===== src/rtl/fdiv_seq.sv =====
// fdiv_seq: sequential IEEE-754 single divider (restoring, RNE, FTZ); FDIV_SEQ_EARLY_SPECIAL_EN sends zero/inf cases straight to DONE
module fdiv_seq #(
  parameter int ITER = 26
) (
  input  logic        clk,
  input  logic        rstn,
  input  logic [31:0] x,
  input  logic [31:0] y,
  input  logic        valid_in,
  output logic        ready_in,
  output logic [31:0] res,
  output logic        valid_out,
  input  logic        ready_out
);
`ifdef FDIV_SEQ_EARLY_SPECIAL_EN
  localparam bit EARLY = 1'b1;
`else
  localparam bit EARLY = 1'b0;
`endif
  localparam int CW = $clog2(ITER);
  typedef enum logic [1:0] {IDLE, DIV, ROUND, DONE} state_t;
  state_t state, state_nx;
  logic [31:0] xr, yr, rounded;
  logic [24:0] rem, bm, diff;
  logic [25:0] q;
  logic [CW-1:0] cnt;
  logic [32:0] sp_in, sp_reg;
  logic [22:0] m, f;
  logic signed [9:0] e0, e1;
  logic acc, ge, g, st, c, s;
  function automatic logic [32:0] special(input logic [31:0] a, input logic [31:0] b);
    logic sg;
    sg = a[31] ^ b[31];
    return a[30:23] == 8'h0 ? {1'b1, sg, 31'b0}
         : (b[30:23] == 8'h0 || a[30:0] == 31'h7F80_0000) ? {1'b1, sg, 8'hFF, 23'b0}
         : 33'b0;
  endfunction
  assign ready_in  = state == IDLE;
  assign valid_out = state == DONE;
  assign acc       = valid_in & ready_in;
  assign bm        = {2'b01, yr[22:0]};
  assign sp_in     = special(x, y);
  assign sp_reg    = special(xr, yr);
  // one restoring step, then normalise and round the finished quotient
  always_comb begin
    ge = rem >= bm;
    diff = ge ? rem - bm : rem;
    s = xr[31] ^ yr[31];
    m = q[25] ? q[24:2] : q[23:1];
    g = q[25] ? q[1] : q[0];
    st = (q[25] & q[0]) | (rem != 25'd0);
    {c, f} = {1'b0, m} + {23'b0, g & (st | m[0])};
    e0 = 10'(xr[30:23]) - 10'(yr[30:23]) + (q[25] ? 10'sd127 : 10'sd126);
    e1 = e0 + {9'b0, c};
    rounded = e1 >= 10'sd255 ? {s, 8'hFF, 23'b0} : e1 <= 10'sd0 ? {s, 31'b0} : {s, e1[7:0], f};
  end
  // state register
  always_ff @(posedge clk or negedge rstn)
    if (!rstn) state <= IDLE;
    else state <= state_nx;
  // next-state sequencing
  always_comb begin
    state_nx = state;
    unique case (state)
      IDLE:    state_nx = valid_in ? ((EARLY && sp_in[32]) ? DONE : DIV) : IDLE;
      DIV:     state_nx = cnt == CW'(ITER - 1) ? ROUND : DIV;
      ROUND:   state_nx = DONE;
      DONE:    state_nx = ready_out ? IDLE : DONE;
      default: state_nx = IDLE;
    endcase
  end
  // operand capture, quotient bit generation and result register
  always_ff @(posedge clk or negedge rstn)
    if (!rstn) begin
      xr  <= '0;
      yr  <= '0;
      rem <= '0;
      q   <= '0;
      cnt <= '0;
      res <= '0;
    end else begin
      if (acc) begin
        xr  <= x;
        yr  <= y;
        rem <= {2'b01, x[22:0]};
        q   <= '0;
        cnt <= '0;
      end else if (state == DIV) begin
        rem <= diff << 1;
        q   <= {q[24:0], ge};
        cnt <= cnt + 1'b1;
      end
      if (state == ROUND) res <= sp_reg[32] ? sp_reg[31:0] : rounded;
      if (acc && EARLY && sp_in[32]) res <= sp_in[31:0];
    end
endmodule


===== config.mk =====
export PLATFORM = asap7
export DESIGN_NAME = fdiv_seq
export DESIGN_NICKNAME = d
export VERILOG_FILES = /design/src/rtl/fdiv_seq.sv
export SDC_FILE = /design/constraint.sdc
export NUM_CORES = 1
export LEC_CHECK = 0
export BUFFER_PORTS_ARGS = -buffer_cell BUFx2_ASAP7_75t_R
export CAP_MARGIN = 0
export CORE_AREA = 2.5 2.5 18.8 19
export CORNER = TC
export DETAILED_ROUTE_END_ITERATION = 6
export DIE_AREA = 0 0 21.3 21.5
export GPL_TIMING_DRIVEN = 0
export MAX_ROUTING_LAYER = M5
export PLACE_DENSITY = 0.76
export SYNTH_ARGS = -nofsm -noshare
export SYNTH_HDL_FRONTEND = slang
export SYNTH_SLANG_ARGS = --single-unit

===== constraint.sdc =====
# times in ps, capacitances in fF
create_clock -name clk -period 1820 [get_ports clk]
set_clock_uncertainty 20 [all_clocks]
set_input_delay 0 -clock clk [delete_from_list [all_inputs] [get_ports clk]]
set_output_delay 0 -clock clk [all_outputs]
set_load 0.5 [all_outputs]

==> key figures, run 1 <==
Outcome
  – Status: finished, final reports clean

Floorplan
  – Starting Density: 54.7%
  – Die area: 458 um2
  – # IOs: 102
  – Die X: 21.3 um
  – Rows: 60
  – Die height: 21.5 um
  – Core area: 263 um2

STA
  – Unrepaired setup endpoints after global routing: false
  – Slack of the critical path: 1026 ps
  – Hold Vio Cnt, Final: 0
  – Worst slew pin tran: 196 ps
  – Final setup fails: 0
  – Setup TNS: 0 ps
  – Max-slew headroom: 38.7%
  – Post-layout min period: 794 ps
  – Final Max Tran Viols: 0
  – Max Clk Rate: 1.26 GHz
  – Tcrit/Tclk final: 43.6%

Cells and area
  – Antenna diodes: 0
  – Fin nets: 1730
  – Share of layout cells above drive strength 1: between 40 and 50%
  – Fin cells: ~1800
  – Syn-to-layout area delta: 35.3%
  – Fill count: between 1000 and 1500

Place
  – Setup WS pre-CTS: 1029 ps
  – Post-detail-place hpwl: around 2600 um
  – Inst Count DP: around 1400
  – Buffers added on ports: a little over 100
  – Placer Congestion: 0.632

Yosys
  – Mapped Area: 144 um2
  – Top FF cell, synth: DFFASRHQNx1
  – Synth area leader: DFFASRHQNx1
  – Synth area leaders: DFFASRHQNx1 (41%), XNOR2x2 (7.8%), AO21x1 (7.7%)
  – Most frequent cells after synthesis: DFFASRHQNx1 (154), AO21x1 (126), INVx1 (99)
  – Post-Syn Instances: 1006
  – Avg Synthesized Cell Area: approximately 0.14 um2
  – Yosys cell types: 41
  – Syn. warnings: 1
  – Post-synth top area share: 40.6%
  – Most common cell in the synthesized netlist: DFFASRHQNx1
  – Seq/Total Area, Yosys: between 40% and 50%
  – Async SR Flop Fraction: between 90% and 100%
  – Synth Register Bits: 154

Drt
  – Initial DRC Count: 275
  – M2 WL: 1170 um
  – Antenna viol nets, final: 0
  – Total Wirelength: 3840 um
  – Residual DRC: 0
  – First-pass detailed-route iteration total: 4
  – Drt wl/cell: approximately 2.2 um
  – Via count: ~12000
  – Drt via density: 6.88
  – M3 wire len: 2110 um
  – DR top layer: M5
  – M4 Wirelength: 423 um

Clock tree
  – Clock sinks: approximately 150
  – Largest buffer count on any clock path: 2
  – Resize count post-CTS: 0
  – TritonCTS Buffers: 17
  – Clock slew at reported path FFs: ~17 ps
  – Post-CTS Setup Bufs: 0
  – CTS Root Cell: BUFx4
  – CTS tree: built
  – Clock Latency Late Sink: 87 ps
  – Hold buffer count at cts: 284
  – # H-tree levels: 4

Global route
  – First-pass GRT wire length: 5710 um
  – Largest net degree at the start of global routing: 49
  – All-Layer GR Usage: 12.4%
  – Vias in the first global route: 11102
  – Overflow after GRT: 0

Worst hold path
  – Hold/Removal Path Class: in2async

Power and ir drop
  – VDD IR max: 0.00348 V
  – Psw: 361 uW
  – Pwr/cell area: between 4000 and 5000 nW/um2
  – Cell Int Power: 533 uW
  – Sequential Power Share: ~25%
  – Clock power frac: 10.1%
  – LEAKAGE: 142 nW
  – Power share of the combinational group: 65.2%
  – Switching Share: 40.4%

Setup path
  – CP Launch Type: flop
  – Setup CP Type: reg2reg
  – Critical Path Sink Type: flop
  – Crit path DAT: 852 ps
  – Required time worst endpoint: 1877 ps
  – Crit Path Max Fanout: 10

Run
  – Max_cap viols: 0
cell type report:
cell class / count / area, um2 / area share (%)
sequential: 154 / 58.4 / 30.0
multi-input combinational: 697 / 77.1 / 39.6
clock inverter: 11 / 1.05 / 0.539
tap: 120 / 3.50 / 1.80
timing repair buffer: 476 / 35.6 / 18.3
clock buffer: 21 / 4.02 / 2.07
tie: 154 / 6.74 / 3.46
buffer: 54 / 4.08 / 2.10
inverter: 100 / 4.39 / 2.25
layout by cell type (no fill, tap or decap), drive strengths merged, types with 21 or more instances in the layout:
cell type and n:
OAI21 33, NOR2 66, NAND2 21, OA21 27, OR3 57, AND3 24, BUF 551, AOI21 25
TIEHI 154, DFFASRHQN 154, AND4 24, XNOR2 71, AND2 63, OAI22 31, AO21 127, INV 111
per-layer routing:
layer  GRT usage [%]  vias to the layer above
M7                 -                        -
M6                 -                        0
M5              2.29                        0
M4              2.58                      114
M3              22.1                      907
M2              18.9                     6672
M1                 -                     4599
sequential cells by signal (all words and copies together) (netlist names):
| name | flops |
|---|---|
| q | 26 |
| xr | 32 |
| res | 32 |
| yr | 32 |
| rem | 25 |
| state | 2 |
| cnt | 5 |
cell families (layout without fill, tap and decap cells):
logic type / Yosys count / in the layout / share of synthesized area (%)
other: 1 / 154 / 0.0304
buffers and inverters: 154 / 662 / 5.88
and+or+nand+nor: 292 / 292 / 18.5
DFF: 154 / 154 / 40.6
AOI/OAI and AO/OA: 300 / 300 / 23.4
xor gates and xnor gates: 82 / 82 / 9.15
adders and majority gates: 23 / 23 / 2.50
worst paths after layout:
check                             from      end  slack (ps)  cells past startpoint
worst max register to register   q[25]   res[5]        1026                     22
worst min register to register  res[6]   res[6]          36                      1
max in group asynchronous         rstn   yr[20]        1614                      8
worst max-delay path             q[25]   res[5]        1026                     22
worst min-delay path              rstn  res[27]           1                      6
min in group clk                 x[30]   xr[30]           3                      7
critical path: stages, from the launching register on:
cell and delay (ps):
DFFASRHQNx1 61, BUFx6f 26, AND2x4 21, AO21x2 29, OR5x1 49, OR3x2 45, OR3x2 45, OR3x1 42
OR4x1 44, OR2x2 30, NOR2x1 15, FAx1 30, AND3x1 41, XOR2x2 35, OR4x1 37, OR4x1 41
MAJx2 29, OA21x2 34, INVx1 12, OR3x1 16, BUFx2 27, BUFx3 36, OAI22x1 16
stage by stage:
step / hold slack, ps / util, % / cell area [um2] / total power [mW]
6_report: 1.04 / 74.0 / 195 / 0.894
3_5_place_dp: -1.73 / 61.8 / 163 / 0.751
5_1_grt: 0.212 / 74.0 / 195 / 0.923
3_3_place_gp: 4.53 / 61.3 / 162 / 0.744
2_1_floorplan: -41.2 / - / 151 / 0.682
4_1_cts: -37.9 / 71.5 / 188 / 0.880
power by group through the flow:
stage / clock (mW) / sequential (mW) / combinational (mW)
after CTS: 0.0906 / 0.218 / 0.571
after global routing: 0.0935 / 0.223 / 0.607
after detailed placement: 0 / 0.221 / 0.530
final: 0.0907 / 0.220 / 0.583
after global placement: 0 / 0.220 / 0.524
after floorplan: 0 / 0.211 / 0.471
(Power assumes the default switching activity.)
==> run 2, diff against run 1 <==
==> config.mk (replaced) <==
export PLATFORM = asap7
export DESIGN_NAME = fdiv_seq
export DESIGN_NICKNAME = d
export VERILOG_FILES = /design/src/rtl/fdiv_seq.sv
export SDC_FILE = /design/constraint.sdc
export NUM_CORES = 1
export LEC_CHECK = 0
export ABC_AREA = 1
export BUFFER_PORTS_ARGS = -buffer_cell BUFx2_ASAP7_75t_R
export CAP_MARGIN = 0
export CORE_AREA = 2.5 2.5 19.3 19.5
export CORNER = TC
export DETAILED_ROUTE_END_ITERATION = 6
export DIE_AREA = 0 0 21.8 22
export GPL_TIMING_DRIVEN = 0
export MAX_ROUTING_LAYER = M5
export PLACE_DENSITY = 0.78
export SYNTH_ARGS = -nofsm -noshare
export SYNTH_HDL_FRONTEND = slang
export SYNTH_SLANG_ARGS = --single-unit
==> constraint.sdc (replaced) <==
# times in ps, capacitances in fF
create_clock -name clk -period 683 [get_ports clk]
set_clock_uncertainty 20 [all_clocks]
set_input_delay 0 -clock clk [delete_from_list [all_inputs] [get_ports clk]]
set_output_delay 0 -clock clk [all_outputs]
set_load 0.5 [all_outputs]
==> key figures, run 2 <==
Clock tree
  – CTS Root Cell: BUFx4
  – Clock Latency Late Sink: 89 ps (+2 ps)
  – Clock sinks: 154 (unchanged)
  – Clock slew at reported path FFs: 17 ps (about the same)
  – # H-tree levels: 4 (unchanged)
  – Largest buffer count on any clock path: 2 (unchanged)
  – CTS tree: built
  – TritonCTS Buffers: 17 (unchanged)

STA
  – Post-layout min period: 666 ps (-128 ps)
  – Slack of the critical path: 17.3 ps (-1009 ps)
  – Hold Vio Cnt, Final: 0 (unchanged)
  – Final setup fails: 0 (unchanged)
  – Tcrit/Tclk final: 97.5% (+54 points)
  – Hold Slack: 1.75 ps (+0.713 ps)
  – Max-slew headroom: 34.2% (-4.6 points)
  – Worst slew pin tran: 211 ps (+14.6 ps)
  – Final Max Tran Viols: 0 (unchanged)
  – Max Clk Rate: 1.50 GHz (+19%)

Global route
  – Largest net degree at the start of global routing: 58 (+18%)
  – Vias in the first global route: 11761 (+5.9%)
  – First-pass GRT wire length: 5860 um (+2.7%)
  – Grt M4 use: 2.35% (-0.23 points)
  – Busiest grt layer: M3
  – Overflow after GRT: 0 (unchanged)
  – All-Layer GR Usage: 12.1% (-0.30 points)
  – M2 Use GR: 19.3% (+0.42 points)
  – GR Util M3: 20.5% (-1.6 points)

Worst hold path
  – Hold EP: rem[21]
  – Hold Path Stages: 8
  – Hold/Removal Path Class: in2reg
  – Hold wc startpoint: x[21]

Setup path
  – CP peak stage delay: 60 ps (about the same)
  – Required time worst endpoint: 729 ps (-1149 ps)
  – Reg2Reg Depth: 25 (+14%)
  – CP Launch Type: flop
  – Slowest-stage cell, CP: DFFASRHQNx1
  – Worst R2R Start: q[25]
  – R2r endpoint: res[7]
  – Crit path DAT: 712 ps (-140 ps)
  – Crit Path Max Fanout: 10 (unchanged)
  – Most common cell on crit path: NOR2x2
  – Worst setup path startpoint: q[25]
  – Setup CP Type: reg2reg
  – Critical Path Sink Type: flop
  – Reg2reg setup slack: 17 ps (-1009 ps)

Yosys
  – Post-Syn Instances: 1169 (+16%)
  – Seq/Total Area, Yosys: 38.3% (-2.3 points)
  – Most common cell in the synthesized netlist: INVx1
  – Simple logic cell fraction of the synthesized area: 20.4% (+1.9 points)
  – Yosys cell types: 40 (-2.4%)
  – Synth area leaders: DFFASRHQNx1 (38%), AO21x1 (7.9%), NOR2x1 (7.5%)
  – Largest family of logic cells by synthesized area: compound AO/OA/AOI/OAI gates
  – Syn. warnings: 1 (unchanged)
  – Post-synthesis compound-gate area fraction: 24.6% (+1.2 points)
  – Post-synthesis xor/xnor area fraction: 7.17% (-2.0 points)
  – Async SR Flop Fraction: 100% (unchanged)
  – Mapped Area: 153 um2 (+5.9%)
  – Synth area leader: DFFASRHQNx1
  – Post-synth top area share: 38.3% (-2.3 points)
  – Synthesized-area fraction occupied by adder cells: 1.16% (-1.3 points)
  – Synth Register Bits: 154 (unchanged)
  – Most frequent cells after synthesis: INVx1 (190), DFFASRHQNx1 (154), AO21x1 (137)
  – Top FF cell, synth: DFFASRHQNx1
  – Avg Synthesized Cell Area: 0.130 um2 (-8.8%)

Cells and area
  – Biggest regs: res (32), xr (32), yr (32)
  – Fin cells: 1995 (+12%)
  – Most frequent cells in the layout: BUFx2 (542), INVx1 (189), DFFASRHQNx1 (154), TIEHIx1 (154), AO21x1 (137)
  – Fill count: 1289 (+1.4%)
  – Syn-to-layout area delta: 36.0%
  – Antenna diodes: 0 (unchanged)
  – Commonest non-fill, non-tap cell in the layout: BUFx2
  – Share of layout cells above drive strength 1: 41.3% (-6.1 points)
  – Fin nets: 1934 (+12%)

Floorplan
  – Die X: 21.8 um (+2.3%)
  – Core area: 280 um2 (+6.4%)
  – Die area: 480 um2 (+4.7%)
  – Rows: 62 (+3.3%)
  – Die height: 22 um (+2.3%)
  – Starting Density: 54.4% (-0.25 points)
  – # IOs: 102 (unchanged)

Drt
  – Drt via density: 6.53 (-5.0%)
  – Residual DRC: 0 (unchanged)
  – Antenna viol nets, final: 0 (unchanged)
  – Drt wl/cell: 1.99 um (-7.7%)
  – Initial DRC Count: 253 (-8.0%)
  – First-pass detailed-route iteration total: 6 (+2)
  – Via count: 13034 (+6.0%)
  – Total Wirelength: 3960 um (+3.1%)

Place
  – Setup WS pre-CTS: -59.0 ps (-1088 ps)
  – Post-detail-place hpwl: 2610 um (-1.1%)
  – Buffers added on ports: 101 (unchanged)
  – Inst Count DP: 1549 (+12%)
  – Placer Congestion: 0.618 (-2.2%)

Outcome
  – Status: finished, final reports clean

Run
  – Max_cap viols: 0 (unchanged)

Power and ir drop
  – LEAKAGE: 153 nW (+7.6%)
  – Pwr/cell area: 12200 nW/um2 (+170%)
  – VDD IR max: 0.00442 V (+27%)
==> run 2: changes by cell type in the layout (fill, tap and decap cells not counted), moves of 39 or more <==
| cell | delta |
|---|---|
| XNOR2x2 | -41 |
| NOR2x1 | +64 |
| OR3x1 | -49 |
| INVx1 | +90 |
| NAND2x1 | +39 |
| AOI21x1 | +61 |
| OAI21x1 | +41 |
==> run 2: final cells by class <==
type	instances	area, um2	share of cell area (%)
multi-input combinational	769	81.5	39.3
sequential	154	58.4	28.1
timing repair buffer	517	38.7	18.6
inverter	194	8.57	4.13
tie	154	6.74	3.25
buffer	51	4.45	2.14
clock buffer	21	4.10	1.97
tap	124	3.62	1.74
clock inverter	11	1.43	0.689
==> run 2: cell families after synthesis <==
family / Yosys count
AOI/OAI and AO/OA: 356
and+or+nand+nor: 336
buffers and inverters: 245
DFF: 154
xor gates and xnor gates: 68
adders and majority gates: 9
other: 1
==> run 2: routing by layer <==
metal  vias to the layer above  wire [um]
M4                          89        381
M6                           0          0
M3                         842       2140
M5                           0        119
M1                        5003          -
M2                        7100       1320
M7                           -          0
==> run 2: what timing repair did <==
item / CTS / global route
gates cloned: 0 / 0
hold buffers: 320 / 83
pin swaps: 4 / 4
gates resized for setup: 6 / 7
setup endpoints to repair: 27 / 27
hold endpoints to repair: 244 / 28
setup buffers: 5 / 6
==> run 2: where the power goes <==
part	total (mW)	leakage, nW	switching, mW	internal, mW
clock	0.244	7.26	0.113	0.132
combinational	1.73	120	0.923	0.807
sequential	0.565	25.6	0.138	0.427
==> run 2: critical path: cells and delay by family, from the launching register on <==
family / cells / cell delay (ps)
flip-flops: 1 / 60
AO/OA/AOI/OAI: 3 / 59
buffers and inverters: 5 / 110
adder cells (fa/ha/maj): 1 / 31
AND/OR/NAND/NOR: 16 / 355
==> run 2: worst max path at each step <==
stage	cells past startpoint	to	slack, ps
3_5_place_dp	24	res[10]	-59
2_1_floorplan	24	res[12]	9
5_1_grt	25	res[8]	-5
3_3_place_gp	24	res[17]	-47
4_1_cts	26	res[7]	1
6_report	25	res[7]	17
==> run 2: through the flow <==
step | setup TNS [ps] | total power, mW | utilization, % | instance area (um2)
floorplan | 0 | 1.95 | - | 159
global placement | -728 | 2.11 | 60.7 | 170
detailed placement | -1037 | 2.13 | 61.1 | 171
CTS | 0 | 2.49 | 71.6 | 201
global route | -62.4 | 2.63 | 74.0 | 207
finish | 0 | 2.54 | 74.0 | 207
==> run 3, diff against run 2 <==
==> config.mk (replaced) <==
export PLATFORM = asap7
export DESIGN_NAME = fdiv_seq
export DESIGN_NICKNAME = d
export VERILOG_FILES = /design/src/rtl/fdiv_seq.sv
export SDC_FILE = /design/constraint.sdc
export NUM_CORES = 1
export LEC_CHECK = 0
export BUFFER_PORTS_ARGS = -buffer_cell BUFx2_ASAP7_75t_R
export CAP_MARGIN = 0
export CORE_AREA = 2.5 2.5 18.8 19
export CORNER = TC
export DETAILED_ROUTE_END_ITERATION = 6
export DIE_AREA = 0 0 21.3 21.5
export GPL_TIMING_DRIVEN = 0
export MAX_ROUTING_LAYER = M5
export PLACE_DENSITY = 0.79
export SYNTH_ARGS = -nofsm -noshare
export SYNTH_HDL_FRONTEND = slang
export SYNTH_SLANG_ARGS = --single-unit
==> key figures, run 3 (synthesis gave the netlist of run 1 again) <==
Outcome
  – Status: finished with violations
  – Failing checks: negative setup slack

STA
  – Max Clk Rate: 1.43 GHz (-4.9%)
  – Unrepaired setup endpoints after global routing: true
  – Tcrit/Tclk final: 103% (+5.0 points)
  – Worst slew pin tran: 119 ps (-91.7 ps)
  – Max-slew headroom: 62.8% (+29 points)
  – Final Max Tran Viols: 0 (unchanged)
  – Slack of the critical path: -17.2 ps (-34.5 ps)
  – Hold Vio Cnt, Final: 0 (unchanged)
  – Post-layout min period: 700 ps (+34.5 ps)
  – Final setup fails: 27 (+27)

Setup path
  – Crit Path Max Fanout: 5 (-5)
  – Setup CP Type: reg2reg
  – Reg2Reg Depth: 22 (-12%)
  – R2r endpoint: res[3]
  – Crit path DAT: 742 ps (+31 ps)
  – Slowest-stage cell, CP: DFFASRHQNx1
  – CP Launch Type: flop
  – Worst R2R Start: q[25]
  – CP peak stage delay: 62 ps (+2 ps)
  – Required time worst endpoint: 725 ps (-4 ps)
  – Cell breakdown of the critical path: BUFx6f, AND2x4, AO21x2, OR5x1, OR3x2, OR3x2, OR3x1, OR4x1, OR2x2, NOR2x1, FAx1, AND3x2, AND3x4, XOR2x2, OR4x1, MAJx2, OA21x2, INVx1, OR3x1, BUFx6f, BUFx6f, OAI22x1
  – Most common cell on crit path: BUFx6f
  – Reg2reg setup slack: -17 ps (-34 ps)
  – Critical Path Sink Type: flop
  – Worst setup path startpoint: q[25]

Cells and area
  – Antenna diodes: 0 (unchanged)
  – Biggest regs: res (32), xr (32), yr (32)
  – Fill count: 1195 (-7.3%)
  – Commonest non-fill, non-tap cell in the layout: BUFx2
  – Fin nets: 1753 (-9.4%)
  – Fin cells: 1810 (-9.3%)
  – Most frequent cells in the layout: BUFx2 (519), DFFASRHQNx1 (154), TIEHIx1 (154)
  – Syn-to-layout area delta: 37.2%
  – Share of layout cells above drive strength 1: 48.2% (+6.9 points)

Floorplan
  – Starting Density: 54.7% (+0.25 points)
  – Die height: 21.5 um (-2.3%)
  – # IOs: 102 (unchanged)
  – Die X: 21.3 um (-2.3%)
  – Rows: 60 (-3.2%)
  – Core area: 263 um2 (-6.0%)
  – Die area: 458 um2 (-4.5%)

Worst hold path
  – Hold EP: yr[25]
  – Hold/Removal Path Class: in2reg
  – Hold wc startpoint: y[25]
  – Hold Path Stages: 7 (-1)

Clock tree
  – Clock Latency Late Sink: 87 ps (-2 ps)
  – CTS tree: built
  – # H-tree levels: 4 (unchanged)
  – Largest buffer count on any clock path: 2 (unchanged)
  – CTS Root Cell: BUFx4
  – Clock sinks: 154 (unchanged)
  – TritonCTS Buffers: 17 (unchanged)
  – Clock slew at reported path FFs: 16 ps (about the same)

Global route
  – All-Layer GR Usage: 12.7% (+0.58 points)
  – First-pass GRT wire length: 5780 um (-1.3%)
  – Largest net degree at the start of global routing: 53 (-8.6%)
  – Vias in the first global route: 10999 (-6.5%)
  – Overflow after GRT: 0 (unchanged)

Place
  – Placer Congestion: 0.638 (+3.2%)
  – Inst Count DP: 1383 (-11%)
  – Post-detail-place hpwl: 2580 um (-0.98%)
  – Setup WS pre-CTS: -85.3 ps (-26.3 ps)
  – Buffers added on ports: 101 (unchanged)

Drt
  – Antenna viol nets, final: 0 (unchanged)
  – Via count: 12402 (-4.8%)
  – First-pass detailed-route iteration total: 4 (-2)
  – Drt via density: 6.85 (+4.9%)
  – Residual DRC: 0 (unchanged)
  – Initial DRC Count: 274 (+8.3%)
  – Total Wirelength: 3980 um (+0.48%)
  – Drt wl/cell: 2.20 um (+11%)

Power and ir drop
  – VDD IR max: 0.00960 V (+120%)
  – Pwr/cell area: 12300 nW/um2 (+0.92%)
  – Pwr Total: 2.44 mW (-3.9%)
  – LEAKAGE: 148 nW (-3.2%)

Run
  – Max_cap viols: 0 (unchanged)
==> run 3: cell count changes in the layout (fill, tap and decap cells not counted), moves of 26 or more <==
cell	delta
INVx1	-90
NOR2x1	-64
AOI21x1	-61
OR3x1	+49
OAI21x1	-41
XNOR2x2	+41
NAND2x1	-39
OAI22x1	+26
XOR2x2	-26
==> run 3: area by class of cell <==
cell class | count | area (um2) | area share (%)
Clock buffer | 20 | 3.85 | 1.95
Tie cell | 154 | 6.74 | 3.41
Timing Repair Buffer | 499 | 38.1 | 19.3
Multi-Input combinational cell | 697 | 77.2 | 39.1
Tap cell | 120 | 3.50 | 1.77
Clock inverter | 12 | 1.09 | 0.554
Inverter | 100 | 4.39 | 2.22
Buffer | 54 | 4.27 | 2.16
Sequential cell | 154 | 58.4 | 29.6
==> run 3: what timing repair did <==
item,in CTS,in global routing
resized for setup,8,2
setup buffers,17,5
setup endpoints to repair,30,30
hold buffers,288,83
pin swaps,14,10
hold endpoints to repair,194,39
gates cloned,2,0
==> run 3: critical path, delay by kind of cell (launching register included) <==
kind	cells	cell delay, ps
DFF	1	62
buffers and inverters	4	79
adders and majority gates	2	49
xor gates and xnor gates	1	34
AOI/OAI and AO/OA	3	63
and+or+nand+nor	12	367
==> run 3: per-layer routing <==
layer | GRT usage [%] | routed length [um] | share of wire [%] | up-vias
M3 | 22.3 | 2170 | 55 | 986
M2 | 19.7 | 1190 | 30 | 6650
M6 | - | 0 | 0 | 0
M1 | - | - | - | 4646
M7 | - | 0 | 0 | -
M4 | 2.62 | 461 | 12 | 120
M5 | 2.35 | 156 | 3.9 | 0
==> run 3: how the worst max path moves through the flow <==
stage          endpoint  depth (start not counted)
2_1_floorplan   res[10]                         22
3_3_place_gp     res[9]                         22
3_5_place_dp     res[4]                         22
4_1_cts          res[3]                         22
5_1_grt          res[6]                         22
6_report         res[3]                         22
==> run 3: stage by stage <==
step / utilization (%) / cell area, um2 / setup TNS [ps] / hold slack (ps)
after CTS: 72.5 / 191 / -501 / -37.8
after global placement: 61.4 / 162 / -2077 / 4.51
final: 75.0 / 198 / -387 / 1.57
after detailed placement: 61.9 / 163 / -2167 / -5.24
after global routing: 75.0 / 198 / -937 / -1.52
after floorplan: - / 151 / -1313 / -41.2
==> run 3: power breakdown <==
part / internal, mW / total [mW] / switching (mW)
Sequential: 0.439 / 0.588 / 0.149
Combinational: 0.893 / 1.61 / 0.719
Clock: 0.125 / 0.239 / 0.114
